The PDK used here is ASAP7 with modified .lib files: the timing, capacitance and power values were changed, while the .lef, .gds and wire RC files are unchanged. All results below are for the modified .lib, and differ from what the original PDK gives.

`config.mk`:
```
export PLATFORM = asap7
export DESIGN_NAME = sync_fifo
export DESIGN_NICKNAME = d
export VERILOG_FILES = /design/src/rtl/sync_fifo_pkg.sv /design/src/rtl/sync_fifo_mem.sv /design/src/rtl/sync_fifo.sv
export SDC_FILE = /design/constraint.sdc
export NUM_CORES = 1
export LEC_CHECK = 0
export ABC_AREA = 1
export BC_NLDM_LIB_FILES = /design/modified/asap7sc7p5t_AO_RVT_FF_nldm_211120.lib /design/modified/asap7sc7p5t_INVBUF_RVT_FF_nldm_220122.lib /design/modified/asap7sc7p5t_OA_RVT_FF_nldm_211120.lib /design/modified/asap7sc7p5t_SIMPLE_RVT_FF_nldm_211120.lib /design/modified/asap7sc7p5t_SEQ_RVT_FF_nldm_220123.lib
export CAP_MARGIN = 20
export CORE_MARGIN = 1
export CORE_UTILIZATION = 45
export CORNER = BC
export DETAILED_ROUTE_END_ITERATION = 10
export DONT_BUFFER_PORTS = 1
export SKIP_LAST_GASP = 1
export SLEW_MARGIN = 10
export SYNTH_ARGS = -nofsm -noshare
export SYNTH_HDL_FRONTEND = slang
export SYNTH_SLANG_ARGS = --single-unit
```
`constraint.sdc`:
```
# times in ps, capacitances in fF
create_clock -name clk -period 880 [get_ports clk]
set_input_delay 176 -clock clk [delete_from_list [all_inputs] [get_ports clk]]
set_output_delay 176 -clock clk [all_outputs]
set_load 5 [all_outputs]
```
`src/rtl/sync_fifo_pkg.sv`:
```
// +----------------------------------------------------------------------+
// | sync_fifo_pkg                                                        |
// | Shared width helper and parameter legality check for sync_fifo.      |
// | Revision: 1.0                                                        |
// +----------------------------------------------------------------------+
`default_nettype none

package sync_fifo_pkg;

    localparam int C_WRAP_BITS = 1;

    // Pointers and the count carry one extra bit so that "full" (count == DEPTH) is representable.
    function automatic int ptr_width(input int depth);
        return $clog2(depth) + C_WRAP_BITS;
    endfunction

    function automatic bit params_valid(
        input int data_width,
        input int addr_width,
        input int depth,
        input int almost_full_gap,
        input int almost_empty_gap
    );
        return (data_width >= 1) &&
               (addr_width >= 1) &&
               (depth == (1 << addr_width)) &&
               (almost_full_gap >= 1) &&
               (almost_full_gap <= depth) &&
               (almost_empty_gap >= 0) &&
               (almost_empty_gap < almost_full_gap);
    endfunction

endpackage

`default_nettype wire

```
`src/rtl/sync_fifo_mem.sv`:
```
// +----------------------------------------------------------------------+
// | sync_fifo_mem                                                        |
// | Single-clock storage array: registered write, registered or          |
// | asynchronous read port selected by REG_READ.                         |
// | Revision: 1.0                                                        |
// +----------------------------------------------------------------------+
`default_nettype none

module sync_fifo_mem #(
    parameter int DATA_WIDTH = 8,
    parameter int ADDR_WIDTH = 6,
    parameter bit REG_READ   = 1'b1
) (
    input  logic                  clk,
    input  logic                  rst_n,
    input  logic                  we,
    input  logic [ADDR_WIDTH-1:0] waddr,
    input  logic [DATA_WIDTH-1:0] wdata,
    input  logic                  re,
    input  logic [ADDR_WIDTH-1:0] raddr,
    output logic [DATA_WIDTH-1:0] rdata
);
    import sync_fifo_pkg::*;

    localparam int C_WORDS = 1 << ADDR_WIDTH;

    // The array itself is deliberately left without reset.
    logic [DATA_WIDTH-1:0] r_mem [C_WORDS];

    always_ff @(posedge clk) begin
        if (we) begin
            r_mem[waddr] <= wdata;
        end
    end

    generate
        if (REG_READ) begin : g_reg_read
            logic [DATA_WIDTH-1:0] r_rdata;

            always_ff @(posedge clk or negedge rst_n) begin
                if (!rst_n) begin
                    r_rdata <= '0;
                end else if (re) begin
                    r_rdata <= r_mem[raddr];
                end
            end

            assign rdata = r_rdata;
        end else begin : g_async_read
            assign rdata = r_mem[raddr];
        end
    endgenerate

endmodule

`default_nettype wire

```
`src/rtl/sync_fifo.sv`:
```
// +----------------------------------------------------------------------+
// | sync_fifo                                                            |
// | Single-clock FIFO with count, almost flags and overflow/underflow    |
// | pulses. Define SYNC_FIFO_FWFT_EN for first-word-fall-through mode.   |
// | Revision: 1.0                                                        |
// +----------------------------------------------------------------------+
`default_nettype none

module sync_fifo #(
    parameter int DATA_WIDTH       = 8,
    parameter int ADDR_WIDTH       = 6,
    parameter int DEPTH            = 64,
    parameter int ALMOST_FULL_GAP  = 50,
    parameter int ALMOST_EMPTY_GAP = 20
) (
    input  logic                  clk,
    input  logic                  rst_n,
    input  logic                  wr_en,
    input  logic [DATA_WIDTH-1:0] din,
    input  logic                  rd_en,
    output logic [DATA_WIDTH-1:0] dout,
    output logic                  full,
    output logic                  empty,
    output logic                  almost_full,
    output logic                  almost_empty,
    output logic [ADDR_WIDTH:0]   count,
    output logic                  overflow,
    output logic                  underflow
);
    import sync_fifo_pkg::*;

    localparam int                 C_PTR_W  = ptr_width(DEPTH);
    localparam logic [C_PTR_W-1:0] C_ONE    = C_PTR_W'(1);
    localparam logic [C_PTR_W-1:0] C_DEPTH  = C_PTR_W'(DEPTH);
    localparam logic [C_PTR_W-1:0] C_AF_LVL = C_PTR_W'(ALMOST_FULL_GAP);
    localparam logic [C_PTR_W-1:0] C_AE_LVL = C_PTR_W'(ALMOST_EMPTY_GAP);
`ifdef SYNC_FIFO_FWFT_EN
    localparam bit                 C_REG_READ = 1'b0;
`else
    localparam bit                 C_REG_READ = 1'b1;
`endif

    generate
        if (!params_valid(DATA_WIDTH, ADDR_WIDTH, DEPTH, ALMOST_FULL_GAP, ALMOST_EMPTY_GAP)) begin : g_param_check
            $fatal(1, "sync_fifo: illegal parameter combination");
        end
    endgenerate

    logic [C_PTR_W-1:0]    r_wr_ptr;
    logic [C_PTR_W-1:0]    r_rd_ptr;
    logic [C_PTR_W-1:0]    r_count;
    logic [C_PTR_W-1:0]    w_count_next;
    logic                  r_full;
    logic                  r_empty;
    logic                  r_almost_full;
    logic                  r_almost_empty;
    logic                  r_overflow;
    logic                  r_underflow;
    logic                  w_push;
    logic                  w_pop;
    logic                  w_empty_next;
    logic                  w_mem_re;
    logic [DATA_WIDTH-1:0] w_mem_rdata;

    // Accept decisions use the registered flags, so a blocked request never moves a pointer.
    assign w_push       = wr_en & ~r_full;
    assign w_pop        = rd_en & ~r_empty;
    assign w_count_next = r_count + C_PTR_W'(w_push) - C_PTR_W'(w_pop);

    always_ff @(posedge clk or negedge rst_n) begin
        if (!rst_n) begin
            r_wr_ptr       <= '0;
            r_count        <= '0;
            r_full         <= 1'b0;
            r_empty        <= 1'b1;
            r_almost_full  <= 1'b0;
            r_almost_empty <= 1'b1;
            r_overflow     <= 1'b0;
            r_underflow    <= 1'b0;
        end else begin
            if (w_push) begin
                r_wr_ptr <= r_wr_ptr + C_ONE;
            end
            r_count        <= w_count_next;
            r_full         <= (w_count_next == C_DEPTH);
            r_empty        <= w_empty_next;
            r_almost_full  <= (w_count_next >= C_AF_LVL);
            r_almost_empty <= (w_count_next <= C_AE_LVL);
            r_overflow     <= wr_en & r_full;
            r_underflow    <= rd_en & r_empty;
        end
    end

`ifdef SYNC_FIFO_FWFT_EN
    // Head word lives in r_head; r_empty doubles as its valid bit.
    logic [DATA_WIDTH-1:0] r_head;
    logic                  w_mem_has_data;
    logic                  w_load;

    assign w_mem_has_data = (r_wr_ptr != r_rd_ptr);
    assign w_load         = (r_empty | w_pop) & w_mem_has_data;
    assign w_mem_re       = w_load;
    assign w_empty_next   = ~((~r_empty & ~w_pop) | w_mem_has_data);

    always_ff @(posedge clk or negedge rst_n) begin
        if (!rst_n) begin
            r_rd_ptr <= '0;
            r_head   <= '0;
        end else if (w_load) begin
            r_rd_ptr <= r_rd_ptr + C_ONE;
            r_head   <= w_mem_rdata;
        end
    end

    assign dout = r_head;
`else
    assign w_mem_re     = w_pop;
    assign w_empty_next = (w_count_next == '0);

    always_ff @(posedge clk or negedge rst_n) begin
        if (!rst_n) begin
            r_rd_ptr <= '0;
        end else if (w_pop) begin
            r_rd_ptr <= r_rd_ptr + C_ONE;
        end
    end

    assign dout = w_mem_rdata;
`endif

    sync_fifo_mem #(
        .DATA_WIDTH (DATA_WIDTH),
        .ADDR_WIDTH (ADDR_WIDTH),
        .REG_READ   (C_REG_READ)
    ) u_mem (
        .clk   (clk),
        .rst_n (rst_n),
        .we    (w_push),
        .waddr (r_wr_ptr[ADDR_WIDTH-1:0]),
        .wdata (din),
        .re    (w_mem_re),
        .raddr (r_rd_ptr[ADDR_WIDTH-1:0]),
        .rdata (w_mem_rdata)
    );

    assign full         = r_full;
    assign empty        = r_empty;
    assign almost_full  = r_almost_full;
    assign almost_empty = r_almost_empty;
    assign count        = r_count;
    assign overflow     = r_overflow;
    assign underflow    = r_underflow;

endmodule

`default_nettype wire
```
`asap7_excerpts/config.mk`:
```
# From asap7/config.mk (excerpt)
# A value set with ?= is a default, which the design's own settings replace.
export DONT_USE_CELLS          = *x1p*_ASAP7* *xp*_ASAP7*
export DONT_USE_CELLS          += SDF* ICG*
export IO_PLACER_H             ?= M4
export IO_PLACER_V             ?= M5
export MIN_ROUTING_LAYER       ?= M2
export MIN_CLK_ROUTING_LAYER   ?= M4
export MAX_ROUTING_LAYER       ?= M7
```
`asap7_excerpts/tech.lef`:
```
# From asap7/lef/asap7_tech_1x_201209.lef (excerpt)
LAYER M2
  TYPE ROUTING ;
  DIRECTION HORIZONTAL ;
  WIDTH 0.018 ;
  PITCH 0.045 0.036 ;
END M2
LAYER M3
  TYPE ROUTING ;
  DIRECTION VERTICAL ;
  PITCH 0.036 ;
  WIDTH 0.018 ;
END M3
LAYER M4
  TYPE ROUTING ;
  DIRECTION HORIZONTAL ;
  PITCH 0.048 ;
  WIDTH 0.024 ;
END M4
LAYER M5
  TYPE ROUTING ;
  DIRECTION VERTICAL ;
  PITCH 0.048 ;
  WIDTH 0.024 ;
END M5
LAYER M6
  TYPE ROUTING ;
  DIRECTION HORIZONTAL ;
  PITCH 0.064 ;
  WIDTH 0.032 ;
END M6
LAYER M7
  TYPE ROUTING ;
  DIRECTION VERTICAL ;
  PITCH 0.064 ;
  WIDTH 0.032 ;
  TYPE ROUTING ;
  DIRECTION VERTICAL ;
END M7
# From asap7/lef/asap7sc7p5t_28_R_1x_220121a.lef (excerpt)
SITE asap7sc7p5t
  CLASS CORE ;
  SIZE 0.054 BY 0.270 ;
END asap7sc7p5t
```
`asap7_excerpts/setRC.tcl`:
```
# From asap7/setRC.tcl (excerpt)
# Resistance in kohm and capacitance in fF, per um of wire. Final timing uses extracted values instead.
set_layer_rc -layer M2 -resistance 4.62311E-02 -capacitance 1.84542E-01
set_layer_rc -layer M3 -resistance 3.63251E-02 -capacitance 1.53955E-01
set_layer_rc -layer M4 -resistance 2.03083E-02 -capacitance 1.89434E-01
set_layer_rc -layer M5 -resistance 1.93005E-02 -capacitance 1.71593E-01
set_layer_rc -layer M6 -resistance 1.18619E-02 -capacitance 1.76146E-01
set_layer_rc -layer M7 -resistance 1.25311E-02 -capacitance 1.47030E-01
set_wire_rc -signal -resistance 3.23151E-02 -capacitance 1.73323E-01
set_wire_rc -clock -resistance 5.13971E-02 -capacitance 1.44549E-01
```
`asap7_excerpts/modified/cells.lib`:
```
/* modified .lib: these are not the original PDK's values */
/* Excerpt of the modified library that the flow read. Cells: for some kinds of gate, the type with
   the most total area after synthesis (run 1). Some cells of the worst setup path after layout (run
   1) are included. Some of that path's arcs have their delay table, with only the index points near
   the path's slews and loads. Where several tables fit an arc's edges, the slowest sets its delay;
   tables that set no delay on this path are left out. Further tables are examples, with their first
   few index points only. Units and nominal conditions, the same in each file, are given once. Other
   cells, attributes and tables are omitted. */
/* /design/modified/asap7sc7p5t_AO_RVT_FF_nldm_211120.lib (modified) */
library (asap7sc7p5t_AO_RVT_FF_nldm_211120) {
  delay_model : table_lookup;
  capacitive_load_unit (1,ff);
  leakage_power_unit : "1pW";
  time_unit : "1ps";
  voltage_unit : "1V";
  input_threshold_pct_fall : 50;
  input_threshold_pct_rise : 50;
  nom_voltage : 0.77;
  output_threshold_pct_fall : 50;
  output_threshold_pct_rise : 50;
  slew_lower_threshold_pct_fall : 10;
  slew_lower_threshold_pct_rise : 10;
  slew_upper_threshold_pct_fall : 90;
  slew_upper_threshold_pct_rise : 90;
  lu_table_template (delay_template_7x7_x1) {
    variable_1 : input_net_transition;
    variable_2 : total_output_net_capacitance;
  }
  power_lut_template (power_template_7x7_x1) {
    variable_1 : input_transition_time;
    variable_2 : total_output_net_capacitance;
  }
  cell (AO21x1_ASAP7_75t_R) {
    area : 0.08748;
    leakage_power () {
      value : 98.4181;
    }
    pin (Y) {
      direction : output;
      function : "(A1 * A2) + (B)";
      timing () {
        related_pin : "B";
        timing_sense : positive_unate;
        timing_type : combinational;
        when : "(!A1 * A2)";
        cell_rise (delay_template_7x7_x1) {
          index_1 ("10, 20, 40, 80");
          index_2 ("0.72, 1.44");
          values ( \
            "12.8967, 15.1929", \
            "15.2091, 17.5528", \
            "18.3064, 20.6604", \
            "22.1571, 24.6079" \
          );
        }
      }
      internal_power () {
        related_pin : "B";
        when : "(!A1 * !A2)";
        rise_power (power_template_7x7_x1) {
          index_1 ("5, 10");
          index_2 ("0.72, 1.44");
          values ( \
            "0.194318, 0.20346", \
            "0.184988, 0.19251" \
          );
        }
      }
    }
    pin (A1) {
      direction : input;
      capacitance : 0.849411;
    }
    pin (A2) {
      direction : input;
      capacitance : 0.868817;
    }
    pin (B) {
      direction : input;
      capacitance : 0.869214;
    }
  }
}
/* /design/modified/asap7sc7p5t_INVBUF_RVT_FF_nldm_220122.lib (modified) */
library (asap7sc7p5t_INVBUF_RVT_FF_nldm_211120) {
  lu_table_template (delay_template_7x7_x1) {
    variable_1 : input_net_transition;
    variable_2 : total_output_net_capacitance;
  }
  cell (BUFx3_ASAP7_75t_R) {
    area : 0.08748;
    leakage_power () {
      value : 131.77;
    }
    pin (Y) {
      direction : output;
      function : "A";
      timing () {
        related_pin : "A";
        timing_sense : positive_unate;
        timing_type : combinational;
        cell_rise (delay_template_7x7_x1) {
          index_1 ("5, 10, 20");
          index_2 ("1.44, 2.88");
          values ( \
            "21.4583, 24.5508", \
            "24.2864, 27.3386", \
            "29.2772, 32.3658" \
          );
        }
      }
    }
    pin (A) {
      direction : input;
      capacitance : 0.929307;
    }
  }
  cell (INVx1_ASAP7_75t_R) {
    area : 0.04374;
    leakage_power () {
      value : 40.7702;
    }
    pin (Y) {
      direction : output;
      function : "!A";
    }
    pin (A) {
      direction : input;
      capacitance : 0.663205;
    }
  }
  cell (INVx2_ASAP7_75t_R) {
    area : 0.05832;
    pin (Y) {
      direction : output;
      function : "!A";
      timing () {
        related_pin : "A";
        timing_sense : negative_unate;
        timing_type : combinational;
        cell_fall (delay_template_7x7_x1) {
          index_1 ("160, 320");
          index_2 ("11.52, 23.04");
          values ( \
            "80.5784, 122.203", \
            "103.393, 159.454" \
          );
        }
      }
    }
    pin (A) {
      direction : input;
      capacitance : 1.28084;
    }
  }
}
/* /design/modified/asap7sc7p5t_OA_RVT_FF_nldm_211120.lib (modified) */
library (asap7sc7p5t_OA_RVT_FF_nldm_211120) {
  lu_table_template (delay_template_7x7_x1) {
    variable_1 : input_net_transition;
    variable_2 : total_output_net_capacitance;
  }
  cell (OA21x2_ASAP7_75t_R) {
    area : 0.10206;
    leakage_power () {
      value : 103.002;
    }
    pin (Y) {
      direction : output;
      function : "(A1 * B) + (A2 * B)";
      timing () {
        related_pin : "A1";
        timing_sense : positive_unate;
        timing_type : combinational;
        cell_rise (delay_template_7x7_x1) {
          index_1 ("5, 10");
          index_2 ("1.44, 2.88");
          values ( \
            "25.2482, 29.3333", \
            "27.6074, 31.6934" \
          );
        }
      }
    }
    pin (A1) {
      direction : input;
      capacitance : 0.680193;
    }
    pin (A2) {
      direction : input;
      capacitance : 0.713339;
    }
    pin (B) {
      direction : input;
      capacitance : 0.699953;
    }
  }
}
/* /design/modified/asap7sc7p5t_SIMPLE_RVT_FF_nldm_211120.lib (modified) */
library (asap7sc7p5t_SIMPLE_RVT_FF_nldm_250407) {
  lu_table_template (delay_template_7x7) {
    variable_1 : input_net_transition;
    variable_2 : total_output_net_capacitance;
  }
  power_lut_template (power_template_7x7) {
    variable_1 : input_transition_time;
    variable_2 : total_output_net_capacitance;
  }
  cell (AND3x1_ASAP7_75t_R) {
    area : 0.08748;
    cell_leakage_power : 90.2752;
    leakage_power () {
      value : 90.2752;
    }
    pin (Y) {
      direction : output;
      function : "(A * B * C)";
      timing () {
        related_pin : "A";
        timing_sense : positive_unate;
        timing_type : combinational;
        cell_rise (delay_template_7x7) {
          index_1 ("5, 10");
          index_2 ("0.72, 1.44, 2.88");
          values ( \
            "29.824, 34.6711, 42.948", \
            "32.2016, 37.0218, 45.2858" \
          );
        }
      }
    }
    pin (A) {
      direction : input;
      capacitance : 0.614123;
    }
    pin (B) {
      direction : input;
      capacitance : 0.5757;
    }
    pin (C) {
      direction : input;
      capacitance : 0.606692;
    }
  }
  cell (FAx1_ASAP7_75t_R) {
    area : 0.20412;
    cell_leakage_power : 181.788;
    leakage_power () {
      value : 181.788;
    }
    pin (CON) {
      direction : output;
      function : "(!A * !B) + (!A * !CI) + (!B * !CI)";
      timing () {
        related_pin : "B";
        timing_sense : negative_unate;
        timing_type : combinational;
        when : "(!A * CI)";
        cell_rise (delay_template_7x7) {
          index_1 ("40, 80, 160");
          index_2 ("2.88, 5.76");
          values ( \
            "48.8284, 68.5318", \
            "63.0733, 85.3698", \
            "82.6374, 111.652" \
          );
        }
      }
    }
    pin (SN) {
      direction : output;
      function : "(A * B * !CI) + (A * !B * CI) + (!A * B * CI) + (!A * !B * !CI)";
    }
    pin (A) {
      direction : input;
      capacitance : 2.59497;
    }
    pin (B) {
      direction : input;
      capacitance : 2.84731;
    }
    pin (CI) {
      direction : input;
      capacitance : 2.09714;
    }
  }
  cell (NAND2x1_ASAP7_75t_R) {
    area : 0.08748;
    cell_leakage_power : 55.4973;
    leakage_power () {
      value : 55.4973;
    }
    pin (Y) {
      direction : output;
      function : "(!A) + (!B)";
      timing () {
        related_pin : "B";
        timing_sense : negative_unate;
        timing_type : combinational;
        cell_fall (delay_template_7x7) {
          index_1 ("10, 20, 40");
          index_2 ("0.72, 1.44, 2.88");
          values ( \
            "7.20894, 9.33435, 12.837", \
            "8.73071, 11.5521, 16.0356", \
            "10.4561, 14.2424, 20.173" \
          );
        }
      }
      internal_power () {
        related_pin : "B";
        rise_power (power_template_7x7) {
          index_1 ("5, 10");
          index_2 ("0.72, 1.44");
          values ( \
            "0.31079, 0.339794", \
            "0.283459, 0.308623" \
          );
        }
      }
    }
    pin (A) {
      direction : input;
      capacitance : 1.00345;
    }
    pin (B) {
      direction : input;
      capacitance : 1.00491;
    }
  }
  cell (NOR2x1_ASAP7_75t_R) {
    area : 0.08748;
    cell_leakage_power : 35.7809;
    leakage_power () {
      value : 35.7809;
    }
    pin (Y) {
      direction : output;
      function : "(!A * !B)";
      timing () {
        related_pin : "A";
        timing_sense : negative_unate;
        timing_type : combinational;
        cell_fall (delay_template_7x7) {
          index_1 ("40, 80, 160, 320");
          index_2 ("1.44, 2.88");
          values ( \
            "20.9159, 27.0898", \
            "27.1855, 35.3367", \
            "35.7462, 46.3157", \
            "47.6926, 61.4855" \
          );
        }
      }
    }
    pin (A) {
      direction : input;
      capacitance : 0.99139;
    }
    pin (B) {
      direction : input;
      capacitance : 1.00481;
    }
  }
  cell (OR2x2_ASAP7_75t_R) {
    area : 0.08748;
    cell_leakage_power : 132.431;
    leakage_power () {
      value : 132.431;
    }
    pin (Y) {
      direction : output;
      function : "(A) + (B)";
      timing () {
        related_pin : "A";
        timing_sense : positive_unate;
        timing_type : combinational;
        cell_rise (delay_template_7x7) {
          index_1 ("5, 10");
          index_2 ("1.44, 2.88, 5.76");
          values ( \
            "25.1393, 29.2846, 36.5923", \
            "27.8861, 32.0207, 39.342" \
          );
        }
      }
    }
    pin (A) {
      direction : input;
      capacitance : 0.568378;
    }
    pin (B) {
      direction : input;
      capacitance : 0.566322;
    }
  }
  cell (TIEHIx1_ASAP7_75t_R) {
    area : 0.04374;
    cell_leakage_power : 1.16754;
    leakage_power () {
      value : 1.16754;
    }
    pin (H) {
      direction : output;
      function : "1";
    }
  }
  cell (XOR2x2_ASAP7_75t_R) {
    area : 0.16038;
    cell_leakage_power : 129.33;
    leakage_power () {
      value : 129.33;
    }
    pin (Y) {
      direction : output;
      function : "(A * !B) + (!A * B)";
      timing () {
        related_pin : "A";
        timing_sense : non_unate;
        timing_type : combinational;
        cell_rise (delay_template_7x7) {
          index_1 ("20, 40");
          index_2 ("2.88, 5.76, 11.52");
          values ( \
            "49.2063, 56.4981, 69.6228", \
            "55.4216, 62.6947, 75.8041" \
          );
        }
      }
    }
    pin (A) {
      direction : input;
      capacitance : 1.28462;
    }
    pin (B) {
      direction : input;
      capacitance : 1.39544;
    }
  }
}
/* /design/modified/asap7sc7p5t_SEQ_RVT_FF_nldm_220123.lib (modified) */
library (asap7sc7p5t_SEQ_RVT_FF_nldm_220123) {
  lu_table_template (delay_template_7x7) {
    variable_1 : input_net_transition;
    variable_2 : total_output_net_capacitance;
  }
  power_lut_template (passive_power_template_7x1) {
    variable_1 : input_transition_time;
  }
  cell (DFFASRHQNx1_ASAP7_75t_R) {
    area : 0.37908;
    pin (QN) {
      direction : output;
      function : "IQN";
      timing () {
        related_pin : "CLK";
        timing_sense : non_unate;
        timing_type : rising_edge;
        cell_fall (delay_template_7x7) {
          index_1 ("20, 40, 80");
          index_2 ("1.44, 2.88");
          values ( \
            "60.8925, 69.4948", \
            "66.5322, 75.1219", \
            "74.0233, 82.618" \
          );
        }
      }
    }
    pin (CLK) {
      direction : input;
      capacitance : 0.52831;
    }
    pin (D) {
      direction : input;
      capacitance : 0.6546;
    }
    pin (RESETN) {
      direction : input;
      capacitance : 0.843054;
    }
    pin (SETN) {
      direction : input;
      capacitance : 1.22268;
    }
    ff (IQN,IQNN) {
      clear : "!SETN";
      clocked_on : "CLK";
      next_state : "!D";
      preset : "!RESETN";
    }
  }
  cell (DFFHQNx1_ASAP7_75t_R) {
    area : 0.2916;
    leakage_power () {
      value : 170.289;
    }
    pin (QN) {
      direction : output;
      function : "IQN";
    }
    pin (CLK) {
      direction : input;
      capacitance : 0.54811;
      internal_power () {
        when : "(!D * !QN)";
        fall_power (passive_power_template_7x1) {
          index_1 ("5, 10");
          values ( \
            "1.10221, 1.09331" \
          );
        }
      }
    }
    pin (D) {
      direction : input;
      capacitance : 0.652417;
    }
    ff (IQN,IQNN) {
      clocked_on : "CLK";
      next_state : "!D";
    }
  }
}
```
Results with the modified .lib:
After elaboration in Yosys (flattened, before gate mapping) --
Memory sizes are Yosys's and may differ from the RTL's. A register that Yosys moved wholly into a read port is not among the register bits. Index checks and enable logic that the tools add are counted.
Word-level totals: bits of input ports 12, bits in writable memories 512, latch bits 0, flip-flop bits (word level) 27, memories 1, logic and storage cells 27, bits in read-only memories 0
Memories:
- u_mem.r_mem | words 64, bits a word 8, read ports 1, clocked after memory_dff 1, write ports 1, RTL line sync_fifo_mem.sv:28 | logic [DATA_WIDTH-1:0] r_mem [C_WORDS];
Cells by class: bitwise logic cells 6, eq/ne operators 1, reductions and logical operators 2, add/subtract/negate cells 4, multiplexer cells 2, $mul 0, shifts and indexed selects 0, $lt $le $gt $ge 2, divide/modulo/power cells 0
Operators with widths (count):
- 7-bit by 1-bit adder with 7-bit output (second input constant) | 2
- 7-bit by 1-bit adder with 7-bit output | 1
- 7-bit equality test (second input constant) | 1
- 7-bit by 6-bit >= comparator with 1-bit output (second input constant) | 1
- 7-bit by 5-bit <= comparator with 1-bit output (second input constant) | 1
- 7-bit logical NOT | 1
- 7-bit by 1-bit subtractor with 7-bit output | 1
- 1-bit bitwise AND | 4
- 1-bit two-way mux | 2
- 1-bit inverter | 2
- 1-bit logical NOT | 1

Longest topological paths before layout --
Gate-level depths: netlist (run 1).
depth after elaboration 5, gate-level depth with buffers 15, depth with buffers taken out 15

Cells and area by module --
A second synthesis (run 1) with hierarchy kept.
Second synthesis, totals: cell total of the unflattened synthesis 3422, area, all modules 411.477 um2
Modules (own cells, without submodules):
- sync_fifo_mem | instances 1, area each 387.507 um2, cells an instance 3253
- sync_fifo | instances 1, area each 23.970 um2, cells an instance 169

Worst setup path before layout (run 1) --
No wires, ideal clock.
kind input to register, from input port rd_en, to register r_almost_full, in the netlist almost_full, library setup time 20.2 ps, setup slack 318.8 ps, required time 859.8 ps, arrival time 541.0 ps, cell stages on the path 13, cell sequence NAND2x1 > INVx2 > NAND2x1 > NAND2x1 > NAND2x1 > INVx1 > FAx1 > NOR2x1 > NAND2x1 > NAND2x1 > NAND2x1 > XOR2x2 > AO21x1
On the way: word-level cells in the longest chain between the ends 3
Ends and longest elaborated chain:
- start, declared | RTL line sync_fifo.sv:20 | input logic rd_en,
- 1-bit bitwise AND | RTL line sync_fifo.sv:67 | assign w_pop = rd_en & ~r_empty;
- 7-bit by 1-bit subtractor with 7-bit output | RTL line sync_fifo.sv:68 | assign w_count_next = r_count + C_PTR_W'(w_push) - C_PTR_W'(w_pop);
- via w_count_next[6] | RTL line sync_fifo.sv:52 | logic [C_PTR_W-1:0] w_count_next;
- 7-bit by 6-bit >= comparator with 1-bit output | RTL line sync_fifo.sv:87 | r_almost_full <= (w_count_next >= C_AF_LVL);
- end signal, assigned | RTL line sync_fifo.sv:87
- end, declared | RTL line sync_fifo.sv:55 | logic r_almost_full;
The timed path passes the listed nets, and every way through them passes these cells. A chain may end at the register's enable or synchronous reset.

Final worst setup path (run 1) --
from register r_empty, in the netlist empty, to register r_almost_full, in the netlist almost_full
On the way: word-level cells in the longest chain between the ends 4
Ends and longest elaborated chain:
- start, declared | RTL line sync_fifo.sv:54 | logic r_empty;
- start signal, assigned | RTL line sync_fifo.sv:86 | r_empty <= w_empty_next;
- 1-bit inverter | RTL line sync_fifo.sv:67
- 1-bit bitwise AND | RTL line sync_fifo.sv:67
- 7-bit by 1-bit subtractor with 7-bit output | RTL line sync_fifo.sv:68
- via w_count_next[6] | RTL line sync_fifo.sv:52
- 7-bit by 6-bit >= comparator with 1-bit output | RTL line sync_fifo.sv:87
The timed path passes the listed nets, and every way through them passes these cells.

The excerpt's cells in the synthesized netlist (run 1) --
Cells by type:
- DFFHQNx1 | count 512, area of all instances 149.299 um2
- NAND2x1 | count 613, area of all instances 53.625 um2
- AO21x1 | count 480, area of all instances 41.990 um2
- NOR2x1 | count 311, area of all instances 27.206 um2
- OA21x2 | count 260, area of all instances 26.536 um2
- INVx1 | count 324, area of all instances 14.172 um2
- DFFASRHQNx1 | count 33, area of all instances 12.510 um2
- BUFx3 | count 101, area of all instances 8.835 um2
- XOR2x2 | count 14, area of all instances 2.245 um2
- AND3x1 | count 13, area of all instances 1.137 um2
- OR2x2 | count 10, area of all instances 0.875 um2
- INVx2 | count 5, area of all instances 0.292 um2
- FAx1 | count 1, area of all instances 0.204 um2
- TIEHIx1 | count 1, area of all instances 0.044 um2
- other types (21) | count 467, area of all instances 57.970 um2
- total | count 3145, area of all instances 396.940 um2

Worst setup path after layout (run 1), arc by arc --
Loads are pin plus wire capacitance. Wire resistance can move a delay away from a plain table lookup.
Launch: kind register to register, launch clock arrival 163.1 ps
Arc by arc:
- DFFASRHQNx1 | timing arc CLK->QN, edges rise->fall, input wire delay 0.0 ps, input slew 30.6 ps, load 2.72 fF, cell delay 71.2 ps, arrival at the output 234.3 ps
- NAND2x1 | timing arc B->Y, edges fall->rise, input wire delay 0.6 ps, input slew 36.1 ps, load 25.45 fF, cell delay 87.8 ps, arrival at the output 322.8 ps
- INVx2 | timing arc A->Y, edges rise->fall, input wire delay 8.3 ps, input slew 198.8 ps, load 15.02 fF, cell delay 98.0 ps, arrival at the output 429.0 ps
- NAND2x1 | timing arc B->Y, edges fall->rise, input wire delay 1.3 ps, input slew 143.3 ps, load 3.50 fF, cell delay 49.7 ps, arrival at the output 480.1 ps
- NAND2x1 | timing arc A->Y, edges rise->fall, input wire delay 0.2 ps, input slew 59.5 ps, load 1.67 fF, cell delay 15.1 ps, arrival at the output 495.4 ps
- NAND2x1 | timing arc B->Y, edges fall->rise, input wire delay 0.1 ps, input slew 20.1 ps, load 2.41 fF, cell delay 18.3 ps, arrival at the output 513.8 ps
- INVx1 | timing arc A->Y, edges rise->fall, input wire delay 0.1 ps, input slew 38.7 ps, load 2.88 fF, cell delay 32.5 ps, arrival at the output 546.4 ps
- FAx1 | timing arc B->CON, edges fall->rise, input wire delay 0.2 ps, input slew 40.9 ps, load 4.38 fF, cell delay 59.3 ps, arrival at the output 605.9 ps
- NOR2x1 | timing arc A->Y, edges rise->fall, input wire delay 0.4 ps, input slew 93.0 ps, load 2.41 fF, cell delay 34.2 ps, arrival at the output 640.5 ps
- NAND2x1 | timing arc A->Y, edges fall->rise, input wire delay 0.3 ps, input slew 40.2 ps, load 1.08 fF, cell delay 20.9 ps, arrival at the output 661.7 ps
- NAND2x1 | timing arc B->Y, edges rise->fall, input wire delay 0.1 ps, input slew 21.9 ps, load 1.05 fF, cell delay 10.2 ps, arrival at the output 672.0 ps
- NAND2x1 | timing arc B->Y, edges fall->rise, input wire delay 0.1 ps, input slew 13.0 ps, load 2.59 fF, cell delay 16.2 ps, arrival at the output 688.3 ps
- XOR2x2 | timing arc A->Y, edges rise->rise, input wire delay 0.3 ps, input slew 25.4 ps, load 4.40 fF, cell delay 54.5 ps, arrival at the output 743.1 ps
- AO21x1 | timing arc B->Y, edges rise->rise, input wire delay 0.5 ps, input slew 30.0 ps, load 0.75 fF, cell delay 16.8 ps, arrival at the output 760.4 ps
At the end point: arrival time 760.5 ps, required time 1029.8 ps, setup slack 269.3 ps

Results with the modified .lib:
==> results of run 1 <==
## path summary, 6_finish.rpt
kind                            depth (start not counted)                          from                      endpoint  slack [ps]
max in group asynchronous                               1                         rst_n        almost_empty$_DFF_PN1_         716
worst min-delay path                                    1                         rd_en           underflow$_DFF_PN0_           9
worst max-delay path                                   13               empty$_DFF_PN1_         almost_full$_DFF_PN0_         269
worst min register to register                          2  u_mem.r_mem[19][7]$_DFFE_PP_  u_mem.r_mem[19][7]$_DFFE_PP_          66
worst max register to register                         13               empty$_DFF_PN1_         almost_full$_DFF_PN0_         269
min in group asynchronous                               1                         rst_n            overflow$_DFF_PN0_          56
## report_power, final
part	internal [mW]	leakage, nW	switching [mW]
Clock	0.322	9.85	0.367
Sequential	2.41	90.0	0.207
Combinational	1.42	144	1.41
## layout make-up
type	count	share of cell area (%)
clock buffers	31	2.07
tie cells	33	0.359
clock inverters	15	0.472
well taps	273	1.98
flip-flops and latches	545	40.3
multi-input cells	2044	50.2
repair buffers	28	0.896
inverters	332	3.75
## Yosys cell counts (all sizes together)
library cell	count
BUF	223
DFFHQN	512
AND4	1
AOI211	2
AOI22	22
FA	1
AO22	1
OR2	10
NOR3	10
XOR2	14
AO21	480
DFFASRHQN	33
NAND3	141
OA21	260
XNOR2	2
AND3	13
AOI221	6
NOR2	314
OAI21	3
AND2	7
INV	332
TIEHI	1
NAND2	622
OR4	1
AOI21	134
## flip-flops by register name (all words and copies together), names as in the netlist
signal,flops
almost_empty,1
almost_full,1
count,7
empty,1
full,1
overflow,1
r_rd_ptr,6
r_wr_ptr,6
u_mem.r_mem,512
u_mem.rdata,8
underflow,1
## worst max-delay path: cells and delay by family, from the launching register on
family / cells / cell delay, ps
adder cells (fa/ha/maj): 1 / 59
AO/OA/AOI/OAI: 1 / 17
flip-flops: 1 / 71
buffers and inverters: 2 / 130
XOR/XNOR: 1 / 55
AND/OR/NAND/NOR: 8 / 252
## layer usage
| metal | track usage [%] | up-vias |
|---|---|---|
| M7 | 0 | - |
| M6 | 0 | 0 |
| M5 | 1.03 | 0 |
| M4 | 1.68 | 86 |
| M3 | 22.8 | 1159 |
| M2 | 26.4 | 14703 |
| M1 | - | 9702 |
## cells by family (layout without fill, tap and decap cells)
group / after synthesis / in the layout / share of synthesized area, %
other cells: 1 / 33 / 0.0110
compound gates: 908 / 908 / 22.5
xor+xnor: 16 / 16 / 0.646
simple gates: 1119 / 1119 / 27.6
fa+ha+maj: 1 / 1 / 0.0514
buf+inv: 555 / 406 / 8.37
flops: 545 / 545 / 40.8
## what timing repair did
action                                 in CTS  in global routing
endpoints found under the hold margin      33                  0
hold buffers                                1                  0
setup buffers                               0                  0
setup endpoints to repair                   0                  0
resized for setup                           0                  0
## per-stage QoR
step                      utilization (%)  hold WS, ps  cells  setup WS, ps  instance area, µm²
after floorplan                         -         62.5   3177           319                 398
after global placement               44.8         63.6   3252           176                 391
after CTS                            46.0         2.72   3299           275                 401
after global routing                 46.1         1.58   3301           253                 402
final                                46.1         8.85   3301           269                 402
after detailed placement             44.8         63.4   3252           175                 391
==> flow_results.org, run 1 <==
** Route
- Via density per instance :: 7.77
- Routed length on M2 :: 3820 µm
- Pre-Repair DR Iteration Count :: 4
- Highest metal layer used by the detailed router :: M5
- Summed over all nets, wire length on M3 after detailed routing comes to 4540 µm.
- The detailed router finished its first iteration with 529 violations.
- M4 Wirelength :: 675 µm
- Via count of the routed design :: 25,650
- After detailed routing, the average wire length per cell comes to 2.77 µm.
- The count of nets left with antenna violations once routing finished came out at 0.
- For this run, design rule violations remaining after detail routing come to 0.
- Summed over all layers, the routed wires come to 9160 µm.

** Cells and area
- Summing all multi-input logic gate instances after layout gives 202 µm².
- The repair_antennas step left the layout with diodes totalling 0.
- Area Overhead vs Synth :: 1.27%
- Count of fill cells added during filler insertion :: 4,379
- Most common cell after layout, fill and taps aside :: NAND2x1_ASAP7_75t_R
- Commonest non-fill, non-tap cells in the layout :: NAND2x1_ASAP7_75t_R (613), DFFHQNx1_ASAP7_75t_R (512), AO21x1_ASAP7_75t_R (480)
- The final layout contains 3,022 nets.
- In the final layout, the share of cells above drive strength 1 is 13.1%.
- Flip-flop and latch area :: 162 µm²

** Synthesis
- Synth area leader :: DFFHQNx1_ASAP7_75t_R
- Area share of the leading cell type in the synthesized netlist :: 37.6%
- Synthesis inferred 545 register bits.
- Area of the mapped netlist :: 397 µm²
- Synthesis produced a netlist whose cell count is 3,145.
- A synthesized cell averages 0.126 µm².
- For this run, the number of Yosys warnings is 1.
- After synthesis, the netlist uses 35 different library cells.
- Sequential cells were found to cover 40.8% of the synthesized design area.
- Top post-synthesis cells by area :: DFFHQNx1_ASAP7_75t_R (38%), NAND2x1_ASAP7_75t_R (14%), AO21x1_ASAP7_75t_R (11%)

** Critical path
- Crit path max fanout :: 14
- Critical path startpoint category :: flip-flop
- At the worst endpoint, the required time is 1030 ps.
- The largest single stage delay on the critical path is 98 ps.
- Worst-path cell chain :: NAND2x1, INVx2, NAND2x1, NAND2x1, NAND2x1, INVx1, FAx1, NOR2x1, NAND2x1, NAND2x1, NAND2x1, XOR2x2, AO21x1
- Among the stages of the critical path, the cell type that occurs most often is NAND2x1_ASAP7_75t_R.
- Sort of element at the end of the critical path :: flip-flop
- Critical path type :: flip-flop to flip-flop
- Highest-delay cell along the critical path :: INVx2_ASAP7_75t_R
- Data on the critical path arrives at its endpoint at 760 ps.

** Die
- In this run the standard cell core region covers 872 µm².
- In this run the count of I/O pins placed on the die edge is 33.
- In this run the vertical extent of the chip is 31.7 µm.
- Die width :: 31.7 µm
- The initial utilization of the core area, before any placement, comes to 45.5%.
- Total number of placement rows :: 109
- Die ar. :: 1000 µm²

** Status
- The run finished with clean final reports.

** Timing
- Peak Freq :: 1.64 GHz
- The worst pin sits at a relative slew slack of 16.1%.
- Setup violations remaining at the end of the flow were counted as 0.
- For the pin with the worst max-slew slack, the measured transition is 269 ps.
- Number of pins exceeding their max-slew limit in the final report :: 0
- Setup total negative slack on the finished layout was measured at 0 ps.
- The number of failing hold endpoints at the final stage is 0.
- The worst path uses 69.4% of the clock period.
- Worst setup skew after layout :: 18.6 ps
- Post-layout minimum cycle time :: 611 ps
- Unrepaired setup endpoints after global routing :: no

** Clock tree
- In this run the number of H-tree levels came out at 1.
- TritonCTS clock tree :: done
- Clock tree synthesis inserted a total of 25 buffers.
- Maximum buffer depth of the clock tree :: 3
- At the later pin of the worst-skew pair, clock insertion delay measures 165 ps.
- CTS Sinks :: 545
- After clock tree synthesis, the clock-pin slew on the worst setup and hold paths is 33 ps.
- Master cell of the clock root buffer :: BUFx8_ASAP7_75t_R

** GRT
- First-pass GRT wire length :: 13,500 µm
- Entering global routing, the biggest net connects 73 pins.
- Global-route usage over all layers :: 10.8%
- The via count of the first global-routing pass was 22,751.
- Sum of overflow across all layers after global routing :: 0

** Pwr
- Power density of the placed cells :: 15,300 nW/µm²
- Worst vdd rail ir drop :: 0.00419 V
- Overall power :: 6.13 mW
- Static leakage :: 244 nW

** Flow run
- Max cap viols :: 0

** Placement
- Number of buffer cells added on primary ports :: 0
- Once detailed placement completed, the half-perimeter wirelength came to 5610 µm.
- Routability Congestion :: 0.568

** Hold path
- Tightest Hold Check Type :: input pin to flip-flop
No activity file was read; power rests on OpenSTA's default activity.
==> inputs of run 2 (changes only) <==
Settings changed: ABC_AREA 1 to 0.
Clock period 880 ps to 535 ps, I/O delays scaled along.
Results with the modified .lib:
==> flow_results.org, run 2 <==
** Status
- The flow ran to the end, and the final reports show no timing, DRC or antenna violations.

** Timing
- Transition time of the tightest slew-check pin :: 243 ps (-25.9 ps)
- Number of pins exceeding their max-slew limit in the final report :: 0 (unchanged)
- Setup repair after global routing left no endpoint under its margin.
- Total negative slack :: 0 ps (unchanged)
- Final setup slack of the worst path :: 1.74 ps (-268 ps)
- The number of failing hold endpoints at the final stage was 0 (unchanged).
- Worst slew slack as a fraction of its limit :: 24.2% (+8.1 points)
- Worst setup skew after layout :: 16.8 ps (-1.83 ps)
- The final cycle utilization of the critical path is 99.7% (+30 points).
- The final-report setup violation count came to 0 (unchanged).
- Worst hold slack :: 11.6 ps (+2.70 ps)
- Post-layout minimum cycle time :: 533 ps (-77.4 ps)
- The achievable frequency came to 1.88 GHz (+15%).

** Cells and area
- The total number of nets in the final design came to 2,819 (-6.7%).
- The ratio of cells with drive above 1 in the final layout came to 20.3% (+7.2 points).
- Area Overhead vs Synth :: 1.78%
- In the layout the commonest cells are DFFHQNx1_ASAP7_75t_R (512), AO21x1_ASAP7_75t_R (445), NAND2x1_ASAP7_75t_R (389).
- Most common cell after layout, fill and taps aside :: DFFHQNx1_ASAP7_75t_R
- Diodes inserted :: 0 (unchanged)
- The number of flip-flops under the largest register name is 512 (unchanged).
- More flip-flops sit in one register than any other, and that register is u_mem.r_mem.

** Die
- The total die area came to 939 µm² (-6.5%).
- The starting density of the core is 45.5% (about the same).
- Die width :: 30.6 µm (-3.3%)
- Placeable core region :: 811 µm² (-7.0%)
- Total number of placement rows :: 105 (-3.7%)
- The floorplan die height was 30.6 µm (-3.3%).
- IO Pins :: 33 (unchanged)

** Route
- Residual antenna-violating net count after detailed routing :: 0 (unchanged)
- The number of design-rule violations left by the first detailed-router iteration is 620 (+17%).
- The detailed-route DRC error count is 0 (unchanged).
- The post-detailed-route via-to-cell ratio came to 8.07 (+3.9%).
- The detailed-route wire length was 8890 µm (-2.9%).
- Per-cell routed wire length :: 2.88 µm (+3.9%)
- The number of iterations in the first detailed-routing pass is 4 (unchanged).
- The routed via count is 24,903 (-2.9%).

** Synthesis
- Synth area leader :: DFFHQNx1_ASAP7_75t_R
- Distinct cell type count of the synthesized netlist :: 37 (+5.7%)
- Syn Inst Count :: 2,919 (-7.2%)
- Proportion of register bits with asynchronous set or reset after synthesis :: 6.06% (unchanged)
- The post-synthesis area per instance was 0.127 µm² (+0.24%).
- Predominant post-synthesis flop cell :: DFFHQNx1_ASAP7_75t_R
- The cell area after synthesis came to 369 µm² (-7.0%).
- The synthesis warning total came to 1 (unchanged).
- The register area share after synthesis was 43.8% (+3.1 points).
- Top post-synthesis cells by area :: DFFHQNx1_ASAP7_75t_R (40%), AO21x1_ASAP7_75t_R (11%), NAND2x1_ASAP7_75t_R (9.2%)
- Ranked by instance count, the synthesized netlist is headed by DFFHQNx1_ASAP7_75t_R (512), AO21x1_ASAP7_75t_R (445), NAND2x1_ASAP7_75t_R (389).
- Library cell with the highest instance count after synthesis :: DFFHQNx1_ASAP7_75t_R
- The share of the synthesized area in the top cell type was 40.4% (+2.8 points).
- Number of flip-flops and latches in the synthesized netlist :: 545 (unchanged)

** Critical path
- The largest stage delay on the critical path was 107 ps (+9 ps).
- On the critical path, the stage with the largest delay is an instance of DFFASRHQNx1_ASAP7_75t_R.
- STA classifies the critical path endpoint as a flip-flop.
- Critical path type :: flip-flop to flip-flop
- The required time at the worst-slack endpoint is 678 ps (-352 ps).
- By instance count, the cell type seen most on the critical path is OA211x2_ASAP7_75t_R.
- The signal arrival time at the worst endpoint is 676 ps (-84 ps).
- The maximum fanout along the worst path is 26 (+12).
- The worst setup path is launched from a flip-flop.
- The critical path goes through BUFx3, NOR2x1, BUFx6f, OA211x2, OR5x1, AND3x1, OR4x1, OA211x2.

** Clock tree
- The number of clock buffers inserted by TritonCTS is 23 (-8.0%).
- The worst-case clock buffer depth was 3 (unchanged).
- Clock latency at the later pin of the worst-skew pair :: 157 ps (-8 ps)
- The H-tree depth reported by CTS was 1 (unchanged).
- CTS Sinks :: 545 (unchanged)
- The clock-pin slew on the worst setup and hold paths came to 34 ps (about the same).
- TritonCTS built the clock tree.
- Clock tree synthesis selected as its root buffer the cell BUFx8_ASAP7_75t_R.

** Placement
- The number of port buffers is 0 (unchanged).
- The routability-driven placement congestion ratio was 0.600 (+5.5%).
- The minimum setup slack after placement is 6.48 ps (-168 ps).
- Detailed placement HPWL :: 5570 µm (-0.68%)

** GRT
- Sum of overflow across all layers after global routing :: 0 (unchanged)
- Global-route usage over all layers :: 11.1% (+0.30 points)
- The wire length of the first global-routing pass is 12,900 µm (-4.5%).
- Number of global-route vias before repair :: 21,049 (-7.5%)
- Pin count of the biggest net entering global routing :: 65 (-11%)

** Pwr
- The total leakage power came to 236 nW (-3.4%).
- The share of total power in combinational logic was 43.9% (-2.2 points).
- Switching share of power :: 27.7% (-4.6 points)
- Power density of the placed cells :: 28,000 nW/µm² (+84%)
- The cell-internal power is 7.61 mW (+83%).
- The register share of total power is 46.3% (+3.6 points).
- The worst voltage drop across the vdd grid came to 0.00690 V (+65%).
- Portion of total power attributed to the clock network :: 9.8% (-1.4 points)
- Net switching component of the power :: 2.92 mW (+47%)

** Flow run
- The count of max-cap constraint violations was 0 (unchanged).

** Hold path
- Tightest Hold Check Type :: input pin to flip-flop
-- run 2: cell types whose count changed in the layout (fill, tap and decap cells not counted), moves of 35 or more --
cell | previous run | this run
OA211x2_ASAP7_75t_R | 0 | 235
NAND2x1_ASAP7_75t_R | 613 | 389
NAND3x1_ASAP7_75t_R | 141 | 0
AOI21x1_ASAP7_75t_R | 134 | 0
OA21x2_ASAP7_75t_R | 260 | 133
NOR2x1_ASAP7_75t_R | 311 | 380
AND2x2_ASAP7_75t_R | 6 | 53
OR4x1_ASAP7_75t_R | 1 | 43
AND3x1_ASAP7_75t_R | 13 | 53
INVx1_ASAP7_75t_R | 315 | 279
AO21x1_ASAP7_75t_R | 480 | 445
-- run 2: metal layers --
| metal | GRT usage (%) | wire, µm | up-vias |
|---|---|---|---|
| M1 | - | - | 9388 |
| M4 | 1.99 | 705 | 100 |
| M6 | 0 | 0 | 2 |
| M3 | 23.0 | 4320 | 1282 |
| M7 | 0 | 1 | - |
| M2 | 27.6 | 3740 | 14129 |
| M5 | 1.04 | 122 | 2 |
-- run 2: worst paths after layout --
path | startpoint | slack [ps] | depth (start not counted) | endpoint
setup / recovery | r_rd_ptr[1]$_DFFE_PN0P_ | 2 | 8 | u_mem.rdata[5]$_DFFE_PN0P_
setup reg to reg | r_rd_ptr[1]$_DFFE_PN0P_ | 2 | 8 | u_mem.rdata[5]$_DFFE_PN0P_
min in group asynchronous | rst_n | 16 | 2 | overflow$_DFF_PN0_
hold reg to reg | u_mem.r_mem[26][1]$_DFFE_PP_ | 66 | 2 | u_mem.r_mem[26][1]$_DFFE_PP_
hold / removal | din[1] | 12 | 2 | u_mem.r_mem[19][1]$_DFFE_PP_
max in group asynchronous | rst_n | 417 | 2 | almost_empty$_DFF_PN1_
-- run 2: cells by family (layout without fill, tap and decap cells) --
logic type / Yosys count / count (layout) / share of synthesized area [%]
AOI/OAI and AO/OA: 851 / 851 / 23.0
xor gates and xnor gates: 17 / 17 / 0.738
adders and majority gates: 1 / 1 / 0.0553
buffers and inverters: 520 / 391 / 8.59
DFF: 545 / 545 / 43.8
other: 1 / 33 / 0.0118
and+or+nand+nor: 984 / 984 / 23.8
-- run 2: repair_timing --
item / CTS / global route
hold endpoints to repair: 543 / 0
setup buffers: 0 / 0
hold buffers: 20 / 0
endpoints found under the setup margin: 1 / 1
-- run 2: layout make-up --
cell class | count | area (µm²)
clock buffer | 28 | 7.90
clock inverter | 13 | 0.860
fill | 3999 | 436
inverter | 275 | 12.3
multi-input combinational | 1853 | 176
sequential | 545 | 162
tap | 263 | 7.67
tie | 33 | 1.44
timing repair buffer | 75 | 8.16
-- run 2: metrics by stage --
step	util, %	std cells	power (mW)	instance area [µm²]
6_report	46.3	3085	10.5	376
5_1_grt	46.3	3085	10.7	376
4_1_cts	46.3	3085	10.5	376
3_5_place_dp	45.0	3024	9.52	365
3_3_place_gp	45.0	3024	9.49	365
2_1_floorplan	-	2951	9.10	371
-- run 2: worst max-delay path, delay by kind of cell (launching register included) --
kind / cells / cell delay (ps)
flops: 1 / 107
simple gates: 4 / 176
compound gates: 2 / 111
buf+inv: 2 / 118
-- run 2: power groups by stage --
stage	Sequential [mW]	Clock [mW]	Combinational (mW)
after global routing	4.91	1.08	4.76
after global placement	4.97	0	4.52
after detailed placement	4.98	0	4.54
final	4.87	1.03	4.62
after CTS	4.87	1.04	4.60
after floorplan	4.91	0	4.19
==> inputs of run 3 (changes only) <==
Settings changed: ABC_AREA 0 to 1, CORE_MARGIN 1 to not set, CTS_CLUSTER_DIAMETER set to 25.
Results with the modified .lib:
==> flow_results.org, run 3 (synthesized netlist as in run 1, its figures left out) <==
** Status
- The flow ran to the end, and the final reports show no timing, DRC or antenna violations.

** GRT
- The M3 usage was 22.3% (-0.65 points).
- Global-route usage over all layers :: 10.8% (-0.25 points)
- M2 usage :: 27.3% (-0.29 points)
- The final global-route overflow total came to 0 (unchanged).
- The via count of the first global-routing pass came to 22,734 (+8.0%).
- Most Used Layer, Global Route :: M2
- GR M4 Demand/Resource :: 1.31% (-0.68 points)
- Pin count of the biggest net entering global routing :: 66 (+1.5%)
- First-pass GRT wire length :: 13,500 µm (+5.1%)

** Timing
- Unrepaired setup endpoints after global routing :: no
- The summed negative setup slack over all endpoints was 0 ps (unchanged).
- The achievable frequency came to 2.13 GHz (+13%).
- The final clock skew came to 18.5 ps (+1.71 ps).
- Total of endpoints with negative setup slack in the final report :: 0 (unchanged)
- Number of pins exceeding their max-slew limit in the final report :: 0 (unchanged)
- The number of failing hold endpoints at the final stage was 0 (unchanged).
- Portion of the clock cycle consumed by the worst path in the final layout :: 87.9% (-12 points)
- Worst hold slack :: 6.04 ps (-5.52 ps)
- Worst slew slack as a fraction of its limit :: 21.8% (-2.4 points)
- Post-layout minimum cycle time :: 470 ps (-63.2 ps)
- Transition time of the tightest slew-check pin :: 250 ps (+7.65 ps)

** Critical path
- Critical path type :: flip-flop to flip-flop
- The reg2reg setup slack is 65 ps (+63 ps).
- The required time at the worst-slack endpoint is 668 ps (-11 ps).
- Crit path max fanout :: 38 (+46%)
- Critical path startpoint category :: flip-flop
- The worst setup path is captured at a flip-flop.
- Worst endpoint data arrival time :: 603 ps (-74 ps)

** Route
- M3 routed wirelength :: 4470 µm (+3.5%)
- M4 Wirelength :: 667 µm (-5.4%)
- Per-cell routed wire length :: 2.77 µm (-4.0%)
- The post-detailed-route via-to-cell ratio is 7.80 (-3.4%).
- DRC violations left :: 0 (unchanged)
- Pre-Repair DR Iteration Count :: 4 (unchanged)
- Residual antenna-violating net count after detailed routing :: 0 (unchanged)
- The M2 wire length is 3900 µm (+4.3%).
- The routed via count came to 25,942 (+4.2%).
- The number of design-rule violations left by the first detailed-router iteration was 537 (-13%).
- The detailed-route wire length was 9210 µm (+3.6%).

** Clock tree
- Clock latency at the later pin of the worst-skew pair :: 161 ps (+4 ps)
- Total number of H-tree levels :: 1 (unchanged)
- Clock tree synthesis selected as its root buffer the cell BUFx8_ASAP7_75t_R.
- TritonCTS built the clock tree.
- Maximum buffer depth of the clock tree :: 3 (unchanged)
- The setup fix buffers added after clock tree synthesis came to 0 (unchanged).
- The number of clock sinks is 545 (unchanged).
- The clock-pin slew on the worst setup and hold paths was 35 ps (about the same).
- The number of clock buffers inserted by TritonCTS was 24 (+4.3%).

** Cells and area
- The area of the multi-input gates was 202 µm² (+15%).
- The library cell used most frequently in the layout, excluding fill and tap cells, is NAND2x1_ASAP7_75t_R.
- Count of fill cells added during filler insertion :: 4,376 (+9.4%)
- Diodes inserted :: 0 (unchanged)
- Flip-flop and latch area :: 162 µm² (unchanged)
- The growth of design area from synthesis to finish is 1.72% (about the same).
- In the layout the commonest cells are NAND2x1_ASAP7_75t_R (613), DFFHQNx1_ASAP7_75t_R (512), AO21x1_ASAP7_75t_R (480).
- Max reg flops :: 512 (unchanged)
- The ratio of cells with drive above 1 in the final layout was 13.7% (-6.6 points).
- NumNets Final :: 3,050 (+8.2%)
- The final core utilization was 46.3% (-0.049 points).
- Ranked by flip-flop count, first place goes to u_mem.r_mem.

** Pwr
- The power per cell area is 25,000 nW/µm² (-11%).
- The register share of total power is 42.6% (-3.7 points).
- The cell-internal power was 6.81 mW (-10%).
- The worst voltage drop across the vdd grid came to 0.00826 V (+20%).
- Static leakage :: 246 nW (+4.1%)
- The switching share of total power was 32.4% (+4.7 points).
- Comb pwr share :: 46.5% (+2.6 points)
- The clock network power share was 10.8% (+1.0 points).
- Net switching component of the power :: 3.27 mW (+12%)

** Flow run
- The count of max-cap constraint violations is 0 (unchanged).

** Placement
- Routability Congestion :: 0.566 (-5.6%)
- Detailed placement HPWL :: 5630 µm (+1.2%)
- Number of buffer cells added on primary ports :: 0 (unchanged)

** Die
- Placeable core region :: 872 µm² (+7.5%)
- Total number of placement rows :: 109 (+3.8%)
- Die ar. :: 1000 µm² (+7.0%)
- Die width :: 31.7 µm (+3.4%)
- Die extent in y :: 31.7 µm (+3.4%)
- The starting density of the core was 45.5% (about the same).
- The number of top-level design ports is 33 (unchanged).

** Hold path
- Tightest Hold Check Type :: input pin to flip-flop
-- run 3: cell types whose count changed in the layout (fill, tap and decap cells not counted), moves of 42 or more --
cell / change
AOI21x1_ASAP7_75t_R: +134
OA21x2_ASAP7_75t_R: +127
NAND3x1_ASAP7_75t_R: +141
NOR2x1_ASAP7_75t_R: -69
OA211x2_ASAP7_75t_R: -235
NAND2x1_ASAP7_75t_R: +224
AND2x2_ASAP7_75t_R: -47
OR4x1_ASAP7_75t_R: -42
-- run 3: what timing repair did --
action | CTS | global route
endpoints found under the hold margin | 277 | 0
setup endpoints to repair | 0 | 0
hold buffers | 17 | 0
-- run 3: worst paths after layout --
path,depth (start not counted),end,start
worst min register to register,2,u_mem.r_mem[31][3]$_DFFE_PP_,u_mem.r_mem[31][3]$_DFFE_PP_
worst max-delay path,12,u_mem.rdata[6]$_DFFE_PN0P_,r_rd_ptr[0]$_DFFE_PN0P_
min in group asynchronous,2,count[4]$_DFF_PN0_,rst_n
max in group asynchronous,2,almost_empty$_DFF_PN1_,rst_n
worst min-delay path,2,u_mem.r_mem[63][3]$_DFFE_PP_,din[3]
worst max register to register,12,u_mem.rdata[6]$_DFFE_PN0P_,r_rd_ptr[0]$_DFFE_PN0P_
-- run 3: metal layers --
layer | vias to the layer above | part of all wire [%]
M1 | 9757 | -
M2 | 14862 | 42
M7 | - | 0
M4 | 84 | 7.2
M5 | 4 | 1.8
M6 | 0 | 0.011
M3 | 1235 | 49
-- run 3: area by class of cell --
cell class / count / share of cell area (%)
repair buffers: 57 / 1.51
flip-flops and latches: 545 / 40.1
inverters: 332 / 3.73
multi-input cells: 2044 / 50.0
clock buffers: 31 / 2.13
tie cells: 33 / 0.358
clock inverters: 13 / 0.220
well taps: 273 / 1.97
-- run 3: power groups by stage --
stage / sequential [mW] / combinational (mW) / clock (mW)
after floorplan: 4.36 / 4.16 / 0
after global placement: 4.40 / 4.61 / 0
after detailed placement: 4.41 / 4.64 / 0
after CTS: 4.30 / 4.67 / 1.10
after global routing: 4.33 / 4.84 / 1.14
final: 4.30 / 4.69 / 1.09
-- run 3: per-stage QoR --
step                      area [µm²]  setup slack (ps)  std cells  power [mW]
final                            404              64.9       3328        10.1
after global routing             404              57.0       3328        10.3
after CTS                        404              73.7       3328        10.1
after detailed placement         393              67.7       3267        9.04
after global placement           393              70.2       3267        9.02
after floorplan                  398              42.8       3177        8.52
-- run 3: critical path: stages, from the launching register on --
cell,delay [ps]
DFFASRHQNx1_ASAP7_75t_R,119
INVx11_ASAP7_75t_R,41
NOR2x2_ASAP7_75t_R,30
BUFx6f_ASAP7_75t_R,75
NAND2x1_ASAP7_75t_R,16
NAND2x1_ASAP7_75t_R,18
AO21x1_ASAP7_75t_R,16
NAND2x1_ASAP7_75t_R,9
NAND2x1_ASAP7_75t_R,18
AOI21x1_ASAP7_75t_R,19
AOI21x1_ASAP7_75t_R,20
NAND2x1_ASAP7_75t_R,14
NAND2x1_ASAP7_75t_R,11
